### config.mk
export PLATFORM = ihp-sg13g2
export DESIGN_NAME = mem_stage
export DESIGN_NICKNAME = d
export VERILOG_FILES = /design/src/rtl/mem_stage_pkg.sv /design/src/rtl/mem_load_align.sv /design/src/rtl/mem_stage.sv
export SDC_FILE = /design/constraint.sdc
export NUM_CORES = 1
export LEC_CHECK = 0
export ABC_CLOCK_PERIOD_IN_PS = 2590
export CORE_ASPECT_RATIO = 1.1
export CORE_UTILIZATION = 30
export CTS_CLUSTER_DIAMETER = 40
export DETAILED_ROUTE_END_ITERATION = 6
export DONT_BUFFER_PORTS = 1
export PLACE_DENSITY = 0.51
export SKIP_CTS_REPAIR_TIMING = 1
export SYNTH_ARGS = -nofsm -noshare
export SYNTH_HDL_FRONTEND = slang
export SYNTH_SLANG_ARGS = --single-unit
### constraint.sdc
create_clock -name clk -period 2.59 [get_ports clk]
set_input_delay 0.1295 -clock clk [delete_from_list [all_inputs] [get_ports clk]]
set_output_delay 0.1295 -clock clk [all_outputs]
set_load 0.05 [all_outputs]
### src/rtl/mem_stage_pkg.sv
// Shared widths and the registered load-command payload for the memory stage.
package mem_stage_pkg;

    localparam int unsigned MEM_ADDR_WIDTH = 12;
    localparam int unsigned XLEN           = 32;
    localparam int unsigned REG_AW         = 5;
    localparam int unsigned MASK_W         = 4;

    // Everything a load needs after the upstream stage has moved on.
    typedef struct packed {
        logic [MEM_ADDR_WIDTH-1:0] addr;
        logic [MASK_W-1:0]         mask;
        logic                      sign_ext;
        logic                      rd_we;
        logic [REG_AW-1:0]         rd_addr;
    } load_cmd_t;

endpackage

### src/rtl/mem_load_align.sv
// Load-data formatter: picks lanes by mask (lane 3 = byte offset 0), then sign/zero extends.
module mem_load_align
    import mem_stage_pkg::*;
(
    input  logic [XLEN-1:0]   rdata_i,
    input  logic [MASK_W-1:0] mask_i,
    input  logic              sign_ext_i,
    output logic [XLEN-1:0]   data_o
);

    logic [15:0] half;
    logic [7:0]  byte_sel;
    logic        is_half;
    logic        is_byte;

    always_comb begin
        half     = '0;
        byte_sel = '0;
        is_half  = 1'b0;
        is_byte  = 1'b0;
        data_o   = '0;
        case (mask_i)
            4'b1111: data_o = {rdata_i[7:0], rdata_i[15:8], rdata_i[23:16], rdata_i[31:24]};
            4'b1100: begin half = {rdata_i[23:16], rdata_i[31:24]}; is_half = 1'b1; end
            4'b0011: begin half = {rdata_i[7:0], rdata_i[15:8]};    is_half = 1'b1; end
            4'b1000: begin byte_sel = rdata_i[31:24]; is_byte = 1'b1; end
            4'b0100: begin byte_sel = rdata_i[23:16]; is_byte = 1'b1; end
            4'b0010: begin byte_sel = rdata_i[15:8];  is_byte = 1'b1; end
            4'b0001: begin byte_sel = rdata_i[7:0];   is_byte = 1'b1; end
            default: data_o = '0;
        endcase
        // Misaligned (and any other) masks fall through as zero.
        if (is_half) begin
            data_o = {{16{sign_ext_i & half[15]}}, half};
        end else if (is_byte) begin
            data_o = {{24{sign_ext_i & byte_sel[7]}}, byte_sel};
        end
    end

endmodule

### src/rtl/mem_stage.sv
// Pipeline memory stage: issues data-RAM accesses, stalls for load latency, registers writeback.
module mem_stage
    import mem_stage_pkg::*;
#(
    parameter int unsigned RD_LAT = 1
) (
    input  logic                      clk,
    input  logic                      rst,
    input  logic                      valid_i,
    output logic                      stall_o,
    input  logic                      rd_we_i,
    input  logic [REG_AW-1:0]         rd_addr_i,
    input  logic [XLEN-1:0]           rd_data_i,
    input  logic                      ram_we_i,
    input  logic                      ram_re_i,
    input  logic [MEM_ADDR_WIDTH-1:0] ram_wr_addr_i,
    input  logic [XLEN-1:0]           ram_w_data_i,
    input  logic [MASK_W-1:0]         ram_wr_mask_i,
    input  logic                      ram_r_sign_ext_i,
    output logic                      bram_en,
    output logic [MASK_W-1:0]         bram_we,
    output logic [MEM_ADDR_WIDTH-1:0] bram_addr,
    output logic [XLEN-1:0]           bram_wdata,
    input  logic [XLEN-1:0]           bram_rdata,
    output logic                      wb_valid,
    output logic                      wb_rd_we,
    output logic [REG_AW-1:0]         wb_rd_addr,
    output logic [XLEN-1:0]           wb_rd_data
);

    localparam int unsigned CNT_W = 2;

    typedef enum logic {IDLE, LOAD_WAIT} state_e;

    state_e            state_q;
    logic [CNT_W-1:0]  cnt_q;
    logic              stall_q;
    load_cmd_t         ld_q;
    logic              wb_valid_q;
    logic              wb_rd_we_q;
    logic [REG_AW-1:0] wb_rd_addr_q;
    logic [XLEN-1:0]   wb_rd_data_q;

    logic              accept;
    logic              is_load;
    logic [XLEN-1:0]   load_data;

    // A store wins when both read and write are requested.
    assign accept  = rst & valid_i & (state_q == IDLE);
    assign is_load = ram_re_i & ~ram_we_i;

    mem_load_align u_align (
        .rdata_i    (bram_rdata),
        .mask_i     (ld_q.mask),
        .sign_ext_i (ld_q.sign_ext),
        .data_o     (load_data)
    );

    // RAM port: live command when accepting, frozen load copy while waiting.
    always_comb begin
        bram_en    = 1'b0;
        bram_we    = '0;
        bram_addr  = ram_wr_addr_i;
        bram_wdata = ram_w_data_i;
        if (state_q == LOAD_WAIT) begin
            bram_en   = rst;
            bram_addr = ld_q.addr;
        end else if (accept && (ram_we_i || ram_re_i)) begin
            bram_en = 1'b1;
            if (ram_we_i) begin
                bram_we = ram_wr_mask_i;
            end
        end
    end

    always_ff @(posedge clk or negedge rst) begin
        if (!rst) begin
            state_q      <= IDLE;
            cnt_q        <= '0;
            stall_q      <= 1'b0;
            ld_q         <= '0;
            wb_valid_q   <= 1'b0;
            wb_rd_we_q   <= 1'b0;
            wb_rd_addr_q <= '0;
            wb_rd_data_q <= '0;
        end else begin
            wb_valid_q <= 1'b0;
            case (state_q)
                IDLE: begin
                    if (accept && is_load) begin
                        state_q       <= LOAD_WAIT;
                        stall_q       <= 1'b1;
                        cnt_q         <= CNT_W'(RD_LAT - 1);
                        ld_q.addr     <= ram_wr_addr_i;
                        ld_q.mask     <= ram_wr_mask_i;
                        ld_q.sign_ext <= ram_r_sign_ext_i;
                        ld_q.rd_we    <= rd_we_i;
                        ld_q.rd_addr  <= rd_addr_i;
                    end else if (accept) begin
                        wb_valid_q   <= 1'b1;
                        wb_rd_we_q   <= rd_we_i & ~ram_we_i & (rd_addr_i != '0);
                        wb_rd_addr_q <= rd_addr_i;
                        wb_rd_data_q <= rd_data_i;
                    end
                end
                LOAD_WAIT: begin
                    if (cnt_q == '0) begin
                        state_q      <= IDLE;
                        stall_q      <= 1'b0;
                        wb_valid_q   <= 1'b1;
                        wb_rd_we_q   <= ld_q.rd_we & (ld_q.rd_addr != '0);
                        wb_rd_addr_q <= ld_q.rd_addr;
                        wb_rd_data_q <= load_data;
                    end else begin
                        cnt_q <= cnt_q - CNT_W'(1);
                    end
                end
                default: begin
                    state_q <= IDLE;
                    stall_q <= 1'b0;
                end
            endcase
        end
    end

    assign stall_o    = stall_q;
    assign wb_valid   = wb_valid_q;
    assign wb_rd_we   = wb_rd_we_q;
    assign wb_rd_addr = wb_rd_addr_q;
    assign wb_rd_data = wb_rd_data_q;

endmodule

==> results of run 1 <==
where the power goes:
part           switching, W  internal (W)
registers          0.000687       0.00200
clock network      0.000399      0.000938
logic              0.000716      0.000467
total               0.00180       0.00341
per-layer routing:
| metal | routed length (um) | share of wire [%] |
|---|---|---|
| Metal4 | 335 | 1.8 |
| Metal3 | 9350 | 50 |
| Metal2 | 9060 | 48 |
| Metal5 | 74 | 0.39 |
worst min-delay path by stage:
stage                                end        startpoint  slack (ns)
after detailed placement        ld_q[10]  ram_wr_mask_i[3]        0.24
after global routing      wb_rd_data[20]     rd_data_i[20]      0.0007
after CTS                       ld_q[10]  ram_wr_mask_i[3]       -0.08
after global placement          ld_q[10]  ram_wr_mask_i[3]        0.23
final                      wb_rd_addr[0]      rd_addr_i[0]     -0.0007
after floorplan                 cnt_q[0]               rst        0.23
kinds of logic (layout without fill, tap and decap cells):
logic type             count (synthesis)  in the layout  share of synthesized area (%)
buffers and inverters                 83            134                           9.54
AO/OA/AOI/OAI                        114            114                           17.5
AND/OR/NAND/NOR                      130            130                           17.0
flip-flops                            66             66                           47.1
multiplexers                          34             34                           8.98
final cells by class:
cell class / count / area, um^2 / area share, %
clock buffer: 17 / 749 / 9.19
clock inverter: 14 / 76.2 / 0.935
inverter: 22 / 125 / 1.54
multi-input combinational: 278 / 2980 / 36.6
sequential: 66 / 3230 / 39.7
timing repair buffer: 81 / 989 / 12.1
per-stage QoR:
step | instance area [um^2] | power, W | hold slack, ns
after detailed placement | 6630 | 0.00383 | 0.235
after global placement | 6630 | 0.00382 | 0.233
after CTS | 7460 | 0.00519 | -0.0756
after floorplan | 6870 | 0.00359 | 0.225
final | 8150 | 0.00521 | -0.000741
after global routing | 8150 | 0.00546 | 0.000683
worst register-to-register path, delay by kind of cell (launching register included):
kind	cells	stage delay [ns]
simple gates	2	0.30
mux	1	0.22
buf+inv	4	0.88
flops	1	0.18
placed cells by master, fill, tap and decap left out, types with 3 or more instances in the layout:
| master | count |
|---|---|
| dfrbpq_1 | 66 |
| buf_16 | 17 |
| nor4_1 | 18 |
| buf_1 | 40 |
| o21ai_1 | 68 |
| mux2_1 | 34 |
| nor2_1 | 4 |
| nor2b_1 | 4 |
| nand3b_1 | 5 |
| inv_1 | 35 |
| dlygate4sd3_1 | 40 |
| a21oi_1 | 10 |
| a21o_1 | 11 |
| nand3_1 | 9 |
| a221oi_1 | 20 |
| nand2_1 | 50 |
| and2_1 | 27 |
| a22oi_1 | 3 |
flip-flops by register name, indices dropped and copies added, names as in the netlist:
signal and cells:
wb_valid 1, state_q 1, wb_rd_data 32, wb_rd_we 1, cnt_q 2, wb_rd_addr 5, ld_q 23, stall_o 1
==> run metrics, run 1 <==
synth cell count leaders o21ai_1, dfrbpq_1, nand2_1; CORE AREA 22,300 um^2; worst setup margin 0.888 ns; VDD IR max 4.64 mV; GPL Wtd Cong 0.553; most common cell in the synthesized netlist o21ai_1; final cell count without fillers 478; global-route usage over all layers 7.01%; Placed Cells 406; hold path depth 2; slew margin rel. 79.1%; Metal2 usage 15.6%; CP Cell Sequence buf_1, nand3b_1, nor3_2, buf_1, buf_1, buf_1, mux2_1; antenna viol nets, final 0; Mapped Area 6870 um^2; leakage 937 nW; synth top area cells dfrbpq_1, mux2_1, o21ai_1, nand2_1, buf_1; # H-tree levels 4; Seq/Total Area, Yosys 47.1%; setup TNS 0 ns; hpwl dp 14,700 um; area delta synth->final 18.7%; clock transition at the registers of the reported paths 0.03 ns; #FFs+latches synth 66; worst setup path endpoint ld_q[15]; maxcap violations 0; fin. max-slew vios 0; initial antenna violation count 0; Final setup violation count 0; CP max stage delay 0.29 ns; Worst-Skew Late Latency 0.29 ns; # Taps 0; global-route Metal3 utilization 12.4%; # diodes 0; DRT iter0 DRCs 145; total number of yosys warnings 1; CTS buffer count 17; clk_skew 0.00467 ns; IO Pins 213; 1st-pass router iterations 4; Syn Inst Count 427; fin util 36.5%; WL final 18,800 um; Worst R2R End ld_q[15]; CP endpoint kind register; Metal4 Use GR 0.297%; Slew @ Worst Pin 0.524 ns; Syn Nets 551; R2R cell count 7; layout cell share with drive strength beyond 1 5.02%; worst path required time 2.76 ns; top-area cell type share of the netlist area 47.1%; Critical Path AT 1.87 ns; Crit. Startpoint state_q; Initial Util 30.8%; largest net degree at the start of global routing 69; Buf/Inv on CP 4; CP startpoint kind register; CP max FO 8; Synth Flop Type dfrbpq_1; Setup CP Type register to register; failing checks hold timing, fanout limit; Hold Fails Final Rpt 1; first-pass GRT wire length 25,700 um; Reg2Reg Setup Slack 0.89 ns; Critical-path top delay cell buf_1; Die Height 194 um; CTS tree built; fin crit period 1.70 ns; Cell Rows 41; maximum root-to-sink buffer count 2; Final Hold Slack -0.000741 ns; via density per instance 6.70; clock sink count 66; Crit path max-delay family buffers and inverters; Hold WC Path Type input pin to register; post-DR wirelength/cell 39.4 um; reg2reg start state_q; via count 3,203; max-fanout violation count 3; Stages on worst setup path 7; final net count 590; RSZ-0062 raised after global routing no; root buffer cell buf_8; total global routing overflow 0; pre-CTS WS 0.894 ns; post-synth top area cell dfrbpq_1; Filler cells 1,429; Final Cycle Share 65.7%; Syn Area/Cell 16.1 um^2; Cell variety after synth 29; vias in the first global route 3,189; status complete, but fails checks; Die W 179 um; Die ar. 34,700 um^2; Port Buffers 0; PwrDens 639 nW/um^2; f_max 588 MHz; drc violations 0; crit-path most repeated cell buf_1; GRT Max-Usage Layer Metal2
(Power assumes the default switching activity.)
==> run 2: changes to the inputs <==
--- a/config.mk
+++ b/config.mk
@@ -5,13 +5,14 @@
 export SDC_FILE = /design/constraint.sdc
 export NUM_CORES = 1
 export LEC_CHECK = 0
-export ABC_CLOCK_PERIOD_IN_PS = 2590
+export ABC_AREA = 1
+export ABC_CLOCK_PERIOD_IN_PS = 1500
 export CORE_ASPECT_RATIO = 1.1
 export CORE_UTILIZATION = 30
 export CTS_CLUSTER_DIAMETER = 40
 export DETAILED_ROUTE_END_ITERATION = 6
 export DONT_BUFFER_PORTS = 1
-export PLACE_DENSITY = 0.51
+export PLACE_DENSITY = 0.53
 export SKIP_CTS_REPAIR_TIMING = 1
 export SYNTH_ARGS = -nofsm -noshare
 export SYNTH_HDL_FRONTEND = slang
==> constraint.sdc (replaced) <==
create_clock -name clk -period 1.5 [get_ports clk]
set_input_delay 0.075 -clock clk [delete_from_list [all_inputs] [get_ports clk]]
set_output_delay 0.075 -clock clk [all_outputs]
set_load 0.05 [all_outputs]
==> run 2 against run 1 <==
The flow finishes with violations (fanout limit). Clock power is 72% higher. Critical path depth stayed put. Global-route usage is 0.25 points lower. Clock skew is 0.0031 ns higher. Largest power group unchanged.
==> run metrics, run 2 <==
hpwl dp 15,000 um; post-synth top area cell dfrbpq_1; initial antenna violation count 0; hold endpoint wb_rd_data[3]; Hold Startpoint rd_data_i[3]; top-area cell type share of the netlist area 43.5%; most common cell in the synthesized netlist nand2_1; vias in the first global route 3,648; Initial Util 30.6%; clock transition at the registers of the reported paths 0.03 ns; Hold WC Path Type input pin to register; worst setup margin 0.115 ns; 1st-pass router iterations 4; Cell variety after synth 25; GPL Wtd Cong 0.562; # diodes 0; Mapped Area 7440 um^2; flip-flop count of the largest register after layout 32; Setup CP Type register to primary output; fin. max-slew vios 0; antenna viol nets, final 0; largest net degree at the start of global routing 70; CP startpoint kind register; VDD IR max 11.1 mV; GRT Max-Usage Layer Metal2; total number of yosys warnings 1; WL final 19,800 um; Final setup violation count 0; RSZ-0062 raised after global routing no; Pwr Total 0.00920 W; pre-CTS WS 0.167 ns; Cell Rows 43; via density per instance 5.87; setup TNS 0 ns; f_max 722 MHz; # Taps 0; # H-tree levels 4; synth cell count leaders nand2_1, dfrbpq_1, o21ai_1; IO Pins 213; PwrDens 986 nW/um^2; Worst-Skew Late Latency 0.30 ns; global-route usage over all layers 6.76%; root buffer cell buf_8; commonest non-fill, non-tap cell in the layout nand2_1; Final Cycle Share 92.3%; clk_skew 0.00775 ns; Metal2 usage 15.7%; Slew @ Worst Pin 0.305 ns; CTS buffer count 17; Placed Area 7390 um^2; Worst R2R End wb_rd_data[28]; drc violations 0; Final Hold Slack 0.00318 ns; synth top area cells dfrbpq_1, nand2_1, o21ai_1, nand2_2, nand3_1; final instance area 9330 um^2; leakage 1010 nW; maximum root-to-sink buffer count 2; Critical Path AT 1.31 ns; DRT iter0 DRCs 164; fin crit period 1.38 ns; Die W 185 um; area delta synth->final 25.4%; Syn Nets 664; CP max FO 8; CTS tree built; Reg2Reg Setup Slack 0.20 ns; max-fanout violation count 2; Die ar. 37,100 um^2; slew margin rel. 87.8%; global-route Metal3 utilization 11.5%; reg2reg start state_q; Syn Inst Count 540; Hold Fails Final Rpt 0; Metal4 Use GR 0.254%; via count 3,750; #FFs+latches synth 66; failing checks fanout limit; Seq/Total Area, Yosys 43.5%; clock sink count 66; hold path depth 3; Syn Area/Cell 13.8 um^2; CORE AREA 24,300 um^2; maxcap violations 0; Synth Flop Type dfrbpq_1; post-DR wirelength/cell 30.9 um; R2R cell count 9; layout cell share with drive strength beyond 1 16.7%; first-pass GRT wire length 26,900 um; most frequent cells in the layout nand2_1, inv_1, dfrbpq_1; status complete, but fails checks; final net count 751; CP endpoint kind primary output; total global routing overflow 0; Port Buffers 0; worst path required time 1.42 ns; Die Height 200 um
-- run 2: cell types whose count changed in the layout (fill, tap and decap cells not counted), moves of 26 or more --
cell | before | now
nand2_1 | 50 | 123
nand2_2 | 0 | 38
inv_1 | 35 | 69
nand3_1 | 9 | 35
and2_1 | 27 | 0
mux2_1 | 34 | 8
-- run 2: area by class of cell --
class	count	area (um^2)
fill	1530	15000
multi-input combinational	355	3270
sequential	66	3240
timing repair buffer	127	1650
clock buffer	17	749
inverter	60	343
clock inverter	14	76.2
-- run 2: worst max-delay path by stage --
stage | start | to | cells past startpoint | slack, ns
global placement | state_q | wb_rd_data[25] | 9 | 0.20
floorplan | state_q | bram_addr[10] | 5 | 0.33
global route | state_q | bram_addr[6] | 7 | 0.02
CTS | state_q | bram_addr[4] | 7 | -0.12
finish | state_q | bram_addr[6] | 7 | 0.12
detailed placement | state_q | wb_rd_data[28] | 9 | 0.17
-- run 2: per-stage QoR --
stage / util (%) / instances
final: 38.3 / 639
after global routing: 38.3 / 639
after CTS: 33.7 / 574
after detailed placement: 30.3 / 543
after global placement: 30.3 / 543
after floorplan: - / 540
-- run 2: logic make-up after synthesis --
logic type             Yosys count  synth area share [%]
buffers and inverters          119                  12.5
multiplexers                     8                  1.95
AO/OA/AOI/OAI                  106                  14.0
flip-flops                      66                  43.5
AND/OR/NAND/NOR                241                  28.1
-- run 2: where the power goes --
part	switching, W	total, W	internal, W
clock	0.000674	0.00230	0.00162
sequential	0.00119	0.00462	0.00343
combinational	0.00137	0.00228	0.000908
-- run 2: critical path, cell delays in order, from the launching register on --
cell and delay (ns):
dfrbpq_2 0.21, buf_2 0.12, buf_1 0.13, buf_2 0.13, buf_2 0.13, nand2_1 0.06
o21ai_1 0.05, buf_2 0.18
-- run 2: routing by layer --
layer / vias up / wire (um)
Metal5: - / 14
Metal4: 4 / 305
Metal3: 74 / 9120
Metal2: 1738 / 10300
Metal1: 1934 / -
